--- src/rtl/ext_unit_pipe.sv ---
// Extract-and-extend unit: picks a byte/half/word field by byte offset, extends or places it,
// and buffers the result in a 2-entry FIFO with valid/ready handshakes on both sides.
module ext_unit_pipe #(
    parameter int unsigned DATA_WIDTH = 32
) (
    input  logic                            clk,
    input  logic                            reset_n,
    input  logic                            in_valid,
    output logic                            in_ready,
    input  logic [DATA_WIDTH-1:0]           in_data,
    input  logic [$clog2(DATA_WIDTH/8)-1:0] in_offset,
    input  logic [1:0]                      in_size,
    input  logic [1:0]                      in_mode,
    output logic                            out_valid,
    input  logic                            out_ready,
    output logic [DATA_WIDTH-1:0]           out_data,
    output logic                            out_err
);

    localparam int unsigned NBYTES = DATA_WIDTH / 8;

    typedef logic [DATA_WIDTH-1:0] word_t;

    int unsigned fw_bytes;
    int unsigned fw_bits;
    int unsigned off_bytes;
    word_t       shifted;
    word_t       mask;
    word_t       field;
    word_t       res_data;
    logic        sign_bit;
    logic        res_err;

    always_comb begin
        fw_bytes  = 32'd1 << in_size;
        fw_bits   = fw_bytes << 3;
        off_bytes = 32'(in_offset);
        shifted   = in_data >> (off_bytes << 3);
        mask      = (fw_bits >= DATA_WIDTH) ? '1 : ((word_t'(1) << fw_bits) - word_t'(1));
        field     = shifted & mask;
        sign_bit  = 1'b0;
        for (int unsigned i = 0; i < DATA_WIDTH; i++) begin
            if (i == fw_bits - 32'd1) sign_bit = shifted[i];
        end
        res_err = (fw_bits > DATA_WIDTH) ||
                  ((off_bytes & (fw_bytes - 32'd1)) != 32'd0) ||
                  (off_bytes + fw_bytes > NBYTES);
        res_data = '0;
        if (in_mode == 2'd3) begin
            res_err  = 1'b0;
            res_data = in_data;
        end else if (!res_err) begin
            case (in_mode)
                2'd0:    res_data = sign_bit ? (field | ~mask) : field;
                2'd1:    res_data = field;
                default: res_data = field << (DATA_WIDTH - fw_bits);
            endcase
        end
    end

    // FIFO storage; in_ready depends only on the registered count
    logic [1:0][DATA_WIDTH-1:0] mem_data_q;
    logic [1:0]                 mem_err_q;
    logic                       wr_ptr_q;
    logic                       rd_ptr_q;
    logic [1:0]                 count_q;
    logic [1:0]                 count_d;
    logic                       push;
    logic                       pop;

    assign in_ready  = (count_q != 2'd2);
    assign out_valid = (count_q != 2'd0);
    assign out_data  = mem_data_q[rd_ptr_q];
    assign out_err   = mem_err_q[rd_ptr_q];
    assign push      = in_valid && in_ready;
    assign pop       = out_valid && out_ready;

    always_comb begin
        count_d = count_q;
        if (push && !pop) begin
            count_d = count_q + 2'd1;
        end else if (pop && !push) begin
            count_d = count_q - 2'd1;
        end
    end

    always_ff @(posedge clk or negedge reset_n) begin
        if (!reset_n) begin
            mem_data_q <= '0;
            mem_err_q  <= '0;
            wr_ptr_q   <= 1'b0;
            rd_ptr_q   <= 1'b0;
            count_q    <= 2'd0;
        end else begin
            if (push) begin
                mem_data_q[wr_ptr_q] <= res_data;
                mem_err_q[wr_ptr_q]  <= res_err;
                wr_ptr_q             <= ~wr_ptr_q;
            end
            if (pop) begin
                rd_ptr_q <= ~rd_ptr_q;
            end
            count_q <= count_d;
        end
    end

endmodule

--- config.mk ---
export PLATFORM = ihp-sg13g2
export DESIGN_NAME = ext_unit_pipe
export DESIGN_NICKNAME = d
export VERILOG_FILES = /design/src/rtl/ext_unit_pipe.sv
export SDC_FILE = /design/constraint.sdc
export NUM_CORES = 1
export LEC_CHECK = 0
export BUFFER_PORTS_ARGS = -buffer_cell sg13g2_buf_2
export CORE_MARGIN = 25
export CORE_UTILIZATION = 55
export DETAILED_ROUTE_END_ITERATION = 10
export PLACE_DENSITY = 0.88
export SLEW_MARGIN = 15
export SYNTH_ARGS = -nofsm -noshare
export SYNTH_HDL_FRONTEND = slang
export SYNTH_SLANG_ARGS = --single-unit
--- constraint.sdc ---
create_clock -name clk -period 1.3 [get_ports clk]
set_clock_uncertainty 0.05 [all_clocks]
set_input_delay 0.065 -clock clk [delete_from_list [all_inputs] [get_ports clk]]
set_output_delay 0.065 -clock clk [all_outputs]
set_load 0.01 [all_outputs]
==> impl_results.md, run 1 <==
- Status: finished, violations left
- Failing checks: max-fanout violations
- Clk pwr share: roughly 18%
- Final min period: around 1.2 ns
- Clk Latency, worst-skew pair: 0.34 ns
- Longest Clk Path Bufs: 2
- Area Growth Syn to Fin: 20.9%
- Max Freq: 817 MHz
- Placed cells: roughly 600
- CP Max Fanout: 8
- First-pass GRT wire length: around 30 mm
- Hold WS: approximately 0.023 ns
- Ports: 77
- Critical path, cell by cell: dlygate4sd3_1, buf_2, mux2_1, a22oi_1, a21oi_2, nor2_2, a221oi_1
- Port Buffers: between 70 and 80
- CTS Buf Count: 17
- Slowest cell on crit path: dlygate4sd3_1
- Cell Int Power: approximately 6.6 mW
- Combinational power share: between 30% and 40%
- P_sw: between 2 and 2.5 mW
- Core area: ~14000 um^2
- Clock root cell: buf_4
- Synth warn: 1
- Chip Width: 171 um
- Switching share of total power: 26.5%
- #FFs+latches synth: 70
- GRT Util Overall: under 10%
- Hold path depth: 4
- Remaining Overflow, GRT: 0
- Vias per cell: around 7
- Fin cells: between 600 and 700
- R2R cell count: 7
- Worst hold path class: input port to register
- Pwr/cell area: around 900 nW/um^2
- Die area: between 20000 and 30000 um^2
- Sink Count: 70
- P_leak: about 350 nW
- Fillcell total: 634
- Pins over their fanout limit: 1
- CP bufs+invs: 2
- First drt pass iteration count: 5
- Nets: about 690
- Crit Path Category: input port to register
- WL/cell: approximately 30 um
- Number of global-route vias before repair: about 4500
- Post-synth net total: about 540
- Share of cells above drive strength 1: 20.2%
- Pin count of the biggest net entering global routing: 17
- Required time of the critical path: approximately 1.4 ns
- Worst VDD drop: between 10000 and 15000 uV
- CTS tree: built
- Initial core utilization: 57.3%
- Register share of total power: roughly 51%
- Final WL: about 20 mm
- Slew Limit Headroom: 87.8%
- Synth unique cells: 35
- CP arrival: approximately 1.4 ns
- Share of the yosys chip area belonging to registers: ~42%
- Crit path depth: 7
- Post-route ant nets: 0
- Mean area per synthesized cell: ~16 um^2
- Cell row count: 31
- Final Max Tran Viols: 0
- # diodes: 0
- Finish-stage setup viols: 0
- Die H: approximately 170 um
- H-Tree Level Count: 4
- Antenna violations before repair: 0
- Post-route clock period utilization: 94.1%
- Placed wire-length estimate: between 15 and 20 mm
- CP Capture Type: register
- Worst-margin pin slew: between 0.3 and 0.4 ns
- Worst-path clk slew: 0.03 ns
- DRT iter0 DRCs: 391
- Well Taps: 0
- Syn Inst Count: between 400 and 500
- Vias: 4659
- Synthesized area: a little over 8000 um^2
- Hold Vio Cnt, Final: 0
- Post-route DRC: 0
- Largest stage delay on the critical path: ~0.37 ns
- Setup crit start kind: input port
- GPL Wtd Cong: 0.532
- Max Cap Viol: 0
- Top Family by Delay on Critical Path: buffers and inverters
## timing repair
| action | 4_1_cts | 5_1_grt |
|---|---|---|
| resized for setup | 2 | 8 |
| setup buffers | 0 | 1 |
| hold endpoints to repair | 45 | 2 |
| endpoints found under the setup margin | 16 | 31 |
| pin swaps | 0 | 0 |
| cloned | 0 | 0 |
| hold buffers | 23 | 1 |
## through the flow
stage                     setup TNS (ns)  instance area [um^2]  setup slack, ns  util (%)  power, mW
after floorplan                        0                  8090            0.213         -       6.19
after global placement                 0                  8910           0.0246      63.1       7.20
after detailed placement         -0.0391                  8910          -0.0373      63.1       7.32
after CTS                              0                  9730          0.00279      68.9       8.96
after global routing            -0.00564                  9780         -0.00564      69.3       9.38
final                                  0                  9780           0.0767      69.3       8.95
## final timing paths
check	slack (ns)	endpoint	start
max	0.08	mem_data_q[54]$_DFFE_PN0P_	in_data[31]
min in group asynchronous	0.28	mem_data_q[7]$_DFFE_PN0P_	reset_n
min reg2reg	0.23	mem_data_q[7]$_DFFE_PN0P_	mem_data_q[7]$_DFFE_PN0P_
min	0.02	mem_data_q[63]$_DFFE_PN0P_	in_mode[0]
max reg2reg	0.10	mem_data_q[30]$_DFFE_PN0P_	count_q[1]$_DFFE_PN0P_
max in group asynchronous	0.46	mem_data_q[11]$_DFFE_PN0P_	reset_n
## area by class of cell
cell class | count | area (um^2) | area share, %
multi-input combinational | 371 | 4100 | 41.9
sequential | 70 | 3430 | 35.1
timing repair buffer | 180 | 1770 | 18.1
clock buffer | 17 | 392 | 4.01
clock inverter | 10 | 54.4 | 0.557
inverter | 6 | 32.7 | 0.334
## cells by family after synthesis
kind of cell	Yosys count	synth area share (%)
and+or+nand+nor	181	19.1
muxes	51	13.4
buffers and inverters	53	6.98
xor gates and xnor gates	2	0.359
AOI/OAI and AO/OA	137	17.8
DFF	70	42.4
## state kept, by name, summed over array words and instances (netlist names)
register    count
rd_ptr_q        1
mem_err_q       2
mem_data_q     64
wr_ptr_q        1
count_q         2
## worst reg2reg max path: cells and delay by family, from the launching register on
kind / cells / stage delay, ns
flops: 1 / 0.20
buf+inv: 3 / 0.33
simple gates: 4 / 0.49
## power by group through the flow
stage,logic [mW],registers [mW],clock network (mW)
after CTS,2.81,4.56,1.58
after detailed placement,2.73,4.59,0
final,2.81,4.57,1.57
after floorplan,1.74,4.45,0
after global placement,2.65,4.55,0
after global routing,3.08,4.63,1.67
## metal layers
layer / global-route usage, % / wire (um) / vias to the layer above
Metal5: 0 / 23 / -
Metal2: 24.5 / 10200 / 2176
Metal1: - / - / 2172
Metal4: 0.466 / 1630 / 2
Metal3: 13.3 / 8180 / 309
## cell usage in the layout (no fill, tap or decap), types with 2 or more instances in the layout
cell	instances
nand3_1	18
a21o_1	3
nand2_2	2
nor2b_1	9
or3_1	2
buf_1	54
buf_2	94
a22oi_1	25
and3_1	2
and2_1	14
dlygate4sd3_1	24
nor2_2	2
inv_1	16
mux2_1	43
nor3_2	2
nor2_1	34
buf_4	7
nor2b_2	3
nand2b_1	2
a21oi_1	35
mux4_1	8
dfrbpq_1	69
a221oi_1	24
nand3b_1	3
nand2_1	70
buf_8	18
o21ai_1	48
nand4_1	14
a21oi_2	2
## synth_stat cells (all sizes together)
library cell | count | area [um^2]
mux2 | 43 | 780
and2 | 14 | 127
o21ai | 48 | 435
a22oi | 25 | 271
or2 | 1 | 9.07
xnor2 | 1 | 14.5
a21oi | 37 | 347
or3 | 2 | 25.4
a221oi | 24 | 348
xor2 | 1 | 14.5
nor4 | 1 | 10.9
nand2 | 72 | 530
mux4 | 8 | 305
nor2 | 36 | 269
nand2b | 2 | 18.1
buf | 47 | 532
nand3 | 18 | 163
nand3b | 3 | 38.1
nor3 | 3 | 41.7
a21o | 3 | 38.1
inv | 6 | 32.7
and3 | 3 | 38.1
dfrbpq | 70 | 3430
nor2b | 12 | 120
nand4 | 14 | 152
Power figures use the tool's default switching activity.
==> run 2, diff against run 1 <==
--- a/config.mk
+++ b/config.mk
@@ -5,11 +5,12 @@
 export SDC_FILE = /design/constraint.sdc
 export NUM_CORES = 1
 export LEC_CHECK = 0
+export ABC_AREA = 1
 export BUFFER_PORTS_ARGS = -buffer_cell sg13g2_buf_2
 export CORE_MARGIN = 25
 export CORE_UTILIZATION = 55
 export DETAILED_ROUTE_END_ITERATION = 10
-export PLACE_DENSITY = 0.88
+export PLACE_DENSITY = 0.87
 export SLEW_MARGIN = 15
 export SYNTH_ARGS = -nofsm -noshare
 export SYNTH_HDL_FRONTEND = slang
==> impl_results.md, run 2 <==
- Status: finished, violations left (unchanged)
- Failing checks: max-fanout violations (unchanged)
- Commonest non-fill, non-tap cell in the layout: nand2_1 (was buf_2)
- Top flop regs: mem_data_q: 64 flops, count_q: 2 flops, mem_err_q: 2 flops (unchanged)
- Post-route setup slack: 0.0762 ns (was 0.0767 ns)
- P_leak: 358 nW (was 351 nW)
- Crit Reg-Reg Endpoint: mem_data_q[24]$_DFFE_PN0P_ (was mem_data_q[30]$_DFFE_PN0P_)
- Area Growth Syn to Fin: 22.6% (was 20.9%)
- GRT Util Overall: 9.28% (was 9.25%)
- Share of cells above drive strength 1: 16.7% (was 20.2%)
- Post-route DRC: 0 (unchanged)
- CP Capture Type: register (unchanged)
- Final WL: 21.4 mm (was 20.1 mm)
- Slew Limit Headroom: 90.4% (was 87.8%)
- Synthesized area: 8500 um^2 (was 8090 um^2)
- Area leader, netlist: dfrbpq_1 (unchanged)
- R2R cell count: 8 (was 7)
- Setup crit start kind: register (was input port)
- GPL Wtd Cong: 0.543 (was 0.532)
- Clk Latency, worst-skew pair: 0.33 ns (was 0.34 ns)
- Crit path depth: 8 (was 7)
- Ports: 77 (unchanged)
- Pins over their fanout limit: 1 (unchanged)
- Hold path depth: 5 (was 4)
- CP Max Fanout: 8 (unchanged)
- Cell row count: 32 (was 31)
- Die area: 30400 um^2 (was 29300 um^2)
- Top cell type's share of synthesized area: 40.3% (was 42.4%)
- CP arrival: 1.38 ns (was 1.36 ns)
- Well Taps: 0 (unchanged)
- Synth unique cells: 23 (was 35)
- #FFs+latches synth: 70 (unchanged)
- Placed wire-length estimate: 16.3 mm (was 15.7 mm)
- Hold Crit Start: in_data[21] (was in_mode[0])
- Vias per cell: 6.21 (was 7.12)
- Post-synth top cells: nand2_1, dfrbpq_1, nand3_1 (was dfrbpq_1, nand2_1, o21ai_1)
- Core area: 15000 um^2 (was 14100 um^2)
- Number of global-route vias before repair: 4977 (was 4461)
- CTS Buf Count: 17 (unchanged)
- Max Cap Viol: 0 (unchanged)
- Die H: 174 um (was 171 um)
- Synth warn: 1 (unchanged)
- Critical path, cell by cell: inv_1, nand2_1, nand2_2, nor2_1, inv_1, buf_1, nand2_1, nand2_1 (was dlygate4sd3_1, buf_2, mux2_1, a22oi_1, a21oi_2, nor2_2, a221oi_1)
- Largest register FFs: 64 (unchanged)
- Worst hold path class: input port to register (unchanged)
- Antenna violations before repair: 0 (unchanged)
- Main synth FF type: dfrbpq_1 (unchanged)
- WL/cell: 25.7 um (was 30.7 um)
- Post-synth net total: 705 (was 536)
- Nets: 865 (was 688)
- Placed inst area: 9550 um^2 (was 8910 um^2)
- Worst R2R Start: count_q[0]$_DFFE_PN0P_ (was count_q[1]$_DFFE_PN0P_)
- Worst-margin pin slew: 0.239 ns (was 0.305 ns)
- First-pass GRT wire length: 32.8 mm (was 30.4 mm)
- Hold Vio Cnt, Final: 0 (unchanged)
- Remaining Overflow, GRT: 0 (unchanged)
- # diodes: 0 (unchanged)
- Worst VDD drop: 21500 uV (was 12200 uV)
- Register-to-register setup slack: 0.08 ns (was 0.10 ns)
- Pwr/cell area: 876 nW/um^2 (was 915 nW/um^2)
- Pin count of the biggest net entering global routing: 17 (unchanged)
- Mean area per synthesized cell: 12.8 um^2 (was 16.4 um^2)
- Chip Width: 174 um (was 171 um)
- Final min period: 1.22 ns (about the same)
- Share of the yosys chip area belonging to registers: 40.3% (was 42.4%)
- Hold WS: 0.00455 ns (was 0.0229 ns)
- Largest stage delay on the critical path: 0.20 ns (was 0.37 ns)
- Area contributors post-synth: dfrbpq_1, nand2_1, mux2_1 (was dfrbpq_1, mux2_1, nand2_1)
- Worst-path clk slew: 0.04 ns (was 0.03 ns)
- Slowest cell on crit path: dfrbpq_1 (was dlygate4sd3_1)
- Sink Count: 70 (unchanged)
- Required time of the critical path: 1.45 ns (was 1.43 ns)
- Top Family by Delay on Critical Path: buffers and inverters (unchanged)
- DRT iter0 DRCs: 370 (was 391)
- Post-route clock period utilization: 94.1% (about the same)
- Syn Inst Count: 663 (was 494)
- Most flop-heavy register: mem_data_q (unchanged)
- Clock root cell: buf_4 (unchanged)
- Max Freq: 817 MHz (about the same)
- Cell mode on critical path: nand2_1
- Longest Clk Path Bufs: 2 (unchanged)
- CP bufs+invs: 3 (was 2)
- Vias: 5159 (was 4659)
- Worst slack, placed: -0.00485 ns (was -0.0373 ns)
- Design area: 10400 um^2 (was 9780 um^2)
- Crit Path Category: register to register (was input port to register)
- Min-Delay Endpoint: mem_data_q[53]$_DFFE_PN0P_ (was mem_data_q[63]$_DFFE_PN0P_)
- CTS tree: built (unchanged)
- Commonest cells after routing, fill and taps aside: nand2_1, buf_2, dfrbpq_1 (was buf_2, nand2_1, dfrbpq_1)
- First drt pass iteration count: 5 (unchanged)
- Port Buffers: 76 (unchanged)
- Final Max Tran Viols: 0 (unchanged)
- Post-route ant nets: 0 (unchanged)
- Most frequent cell after synthesis: nand2_1
- H-Tree Level Count: 4 (unchanged)
- Initial core utilization: 56.7% (was 57.3%)
- Finish-stage setup viols: 0 (unchanged)
run 2: cell types whose count changed after synthesis, moves of 8 or more:
cell,previous run,this run
nor2_1,34,13
o21ai_1,48,38
a221oi_1,24,0
nand4_1,14,0
a21oi_1,35,25
inv_1,6,26
mux2_1,43,33
nor2b_1,9,1
mux4_1,8,0
a22oi_1,25,1
nand3_1,18,49
and2_1,14,0
nand2_1,70,337
run 2: per-layer routing:
layer	vias to the layer above	GRT usage [%]	routed length, um
Metal1	2489	-	-
Metal2	2357	24.0	10800
Metal3	309	13.7	8870
Metal4	4	0.670	1650
Metal5	-	0	36
run 2: through the flow:
step                      setup TNS [ns]  power (mW)  utilization [%]  std cells
final                                  0        9.12             69.5        831
after global routing              -0.464        9.57             69.5        831
after CTS                              0        9.05             69.2        830
after detailed placement        -0.00485        7.41             63.8        781
after global placement                 0        7.27             63.8        781
after floorplan                        0        6.22                -        663
run 2: what timing repair did:
item / CTS / global route
endpoints found under the setup margin: 11 / 71
resized for setup: 3 / 11
endpoints found under the hold margin: 39 / 0
hold buffers: 22 / 0
pin swaps: 0 / 5
setup buffers: 0 / 3
run 2: how the worst max path moves through the flow:
stage | slack, ns | endpoint | startpoint
2_1_floorplan | 0.20 | mem_data_q[39]$_DFFE_PN0P_ | count_q[0]$_DFFE_PN0P_
3_3_place_gp | 0.06 | mem_data_q[40]$_DFFE_PN0P_ | in_offset[0]
3_5_place_dp | -0.005 | mem_data_q[8]$_DFFE_PN0P_ | in_offset[0]
4_1_cts | 0.002 | out_data[4] | rd_ptr_q$_DFFE_PN0P_
5_1_grt | -0.05 | mem_data_q[62]$_DFFE_PN0P_ | count_q[0]$_DFFE_PN0P_
6_report | 0.08 | mem_data_q[24]$_DFFE_PN0P_ | count_q[0]$_DFFE_PN0P_
run 2: where the power goes:
group	total, mW	internal, mW	switching (mW)
logic	2.95	1.39	1.56
registers	4.60	4.27	0.327
clock network	1.58	0.950	0.628
total	9.12	6.61	2.52
run 2: cells by family after synthesis:
family | Yosys count | synth area share [%]
multiplexers | 33 | 7.04
AO/OA/AOI/OAI | 64 | 6.85
XOR/XNOR | 4 | 0.683
flip-flops | 70 | 40.3
AND/OR/NAND/NOR | 424 | 38.2
buffers and inverters | 68 | 6.83
run 2: cell type report:
type	count	area, um^2
Multi-Input combinational cell	525	4500
Clock buffer	17	392
Fill cell	726	4560
Clock inverter	10	54.4
Inverter	29	167
Sequential cell	70	3430
Timing Repair Buffer	180	1870
run 2: worst min-delay path, stage by stage:
cell and delay [ns]:
buf_2 0.07, inv_1 0.03, o21ai_1 0.09, nand2_1 0.05, nand2_1 0.04
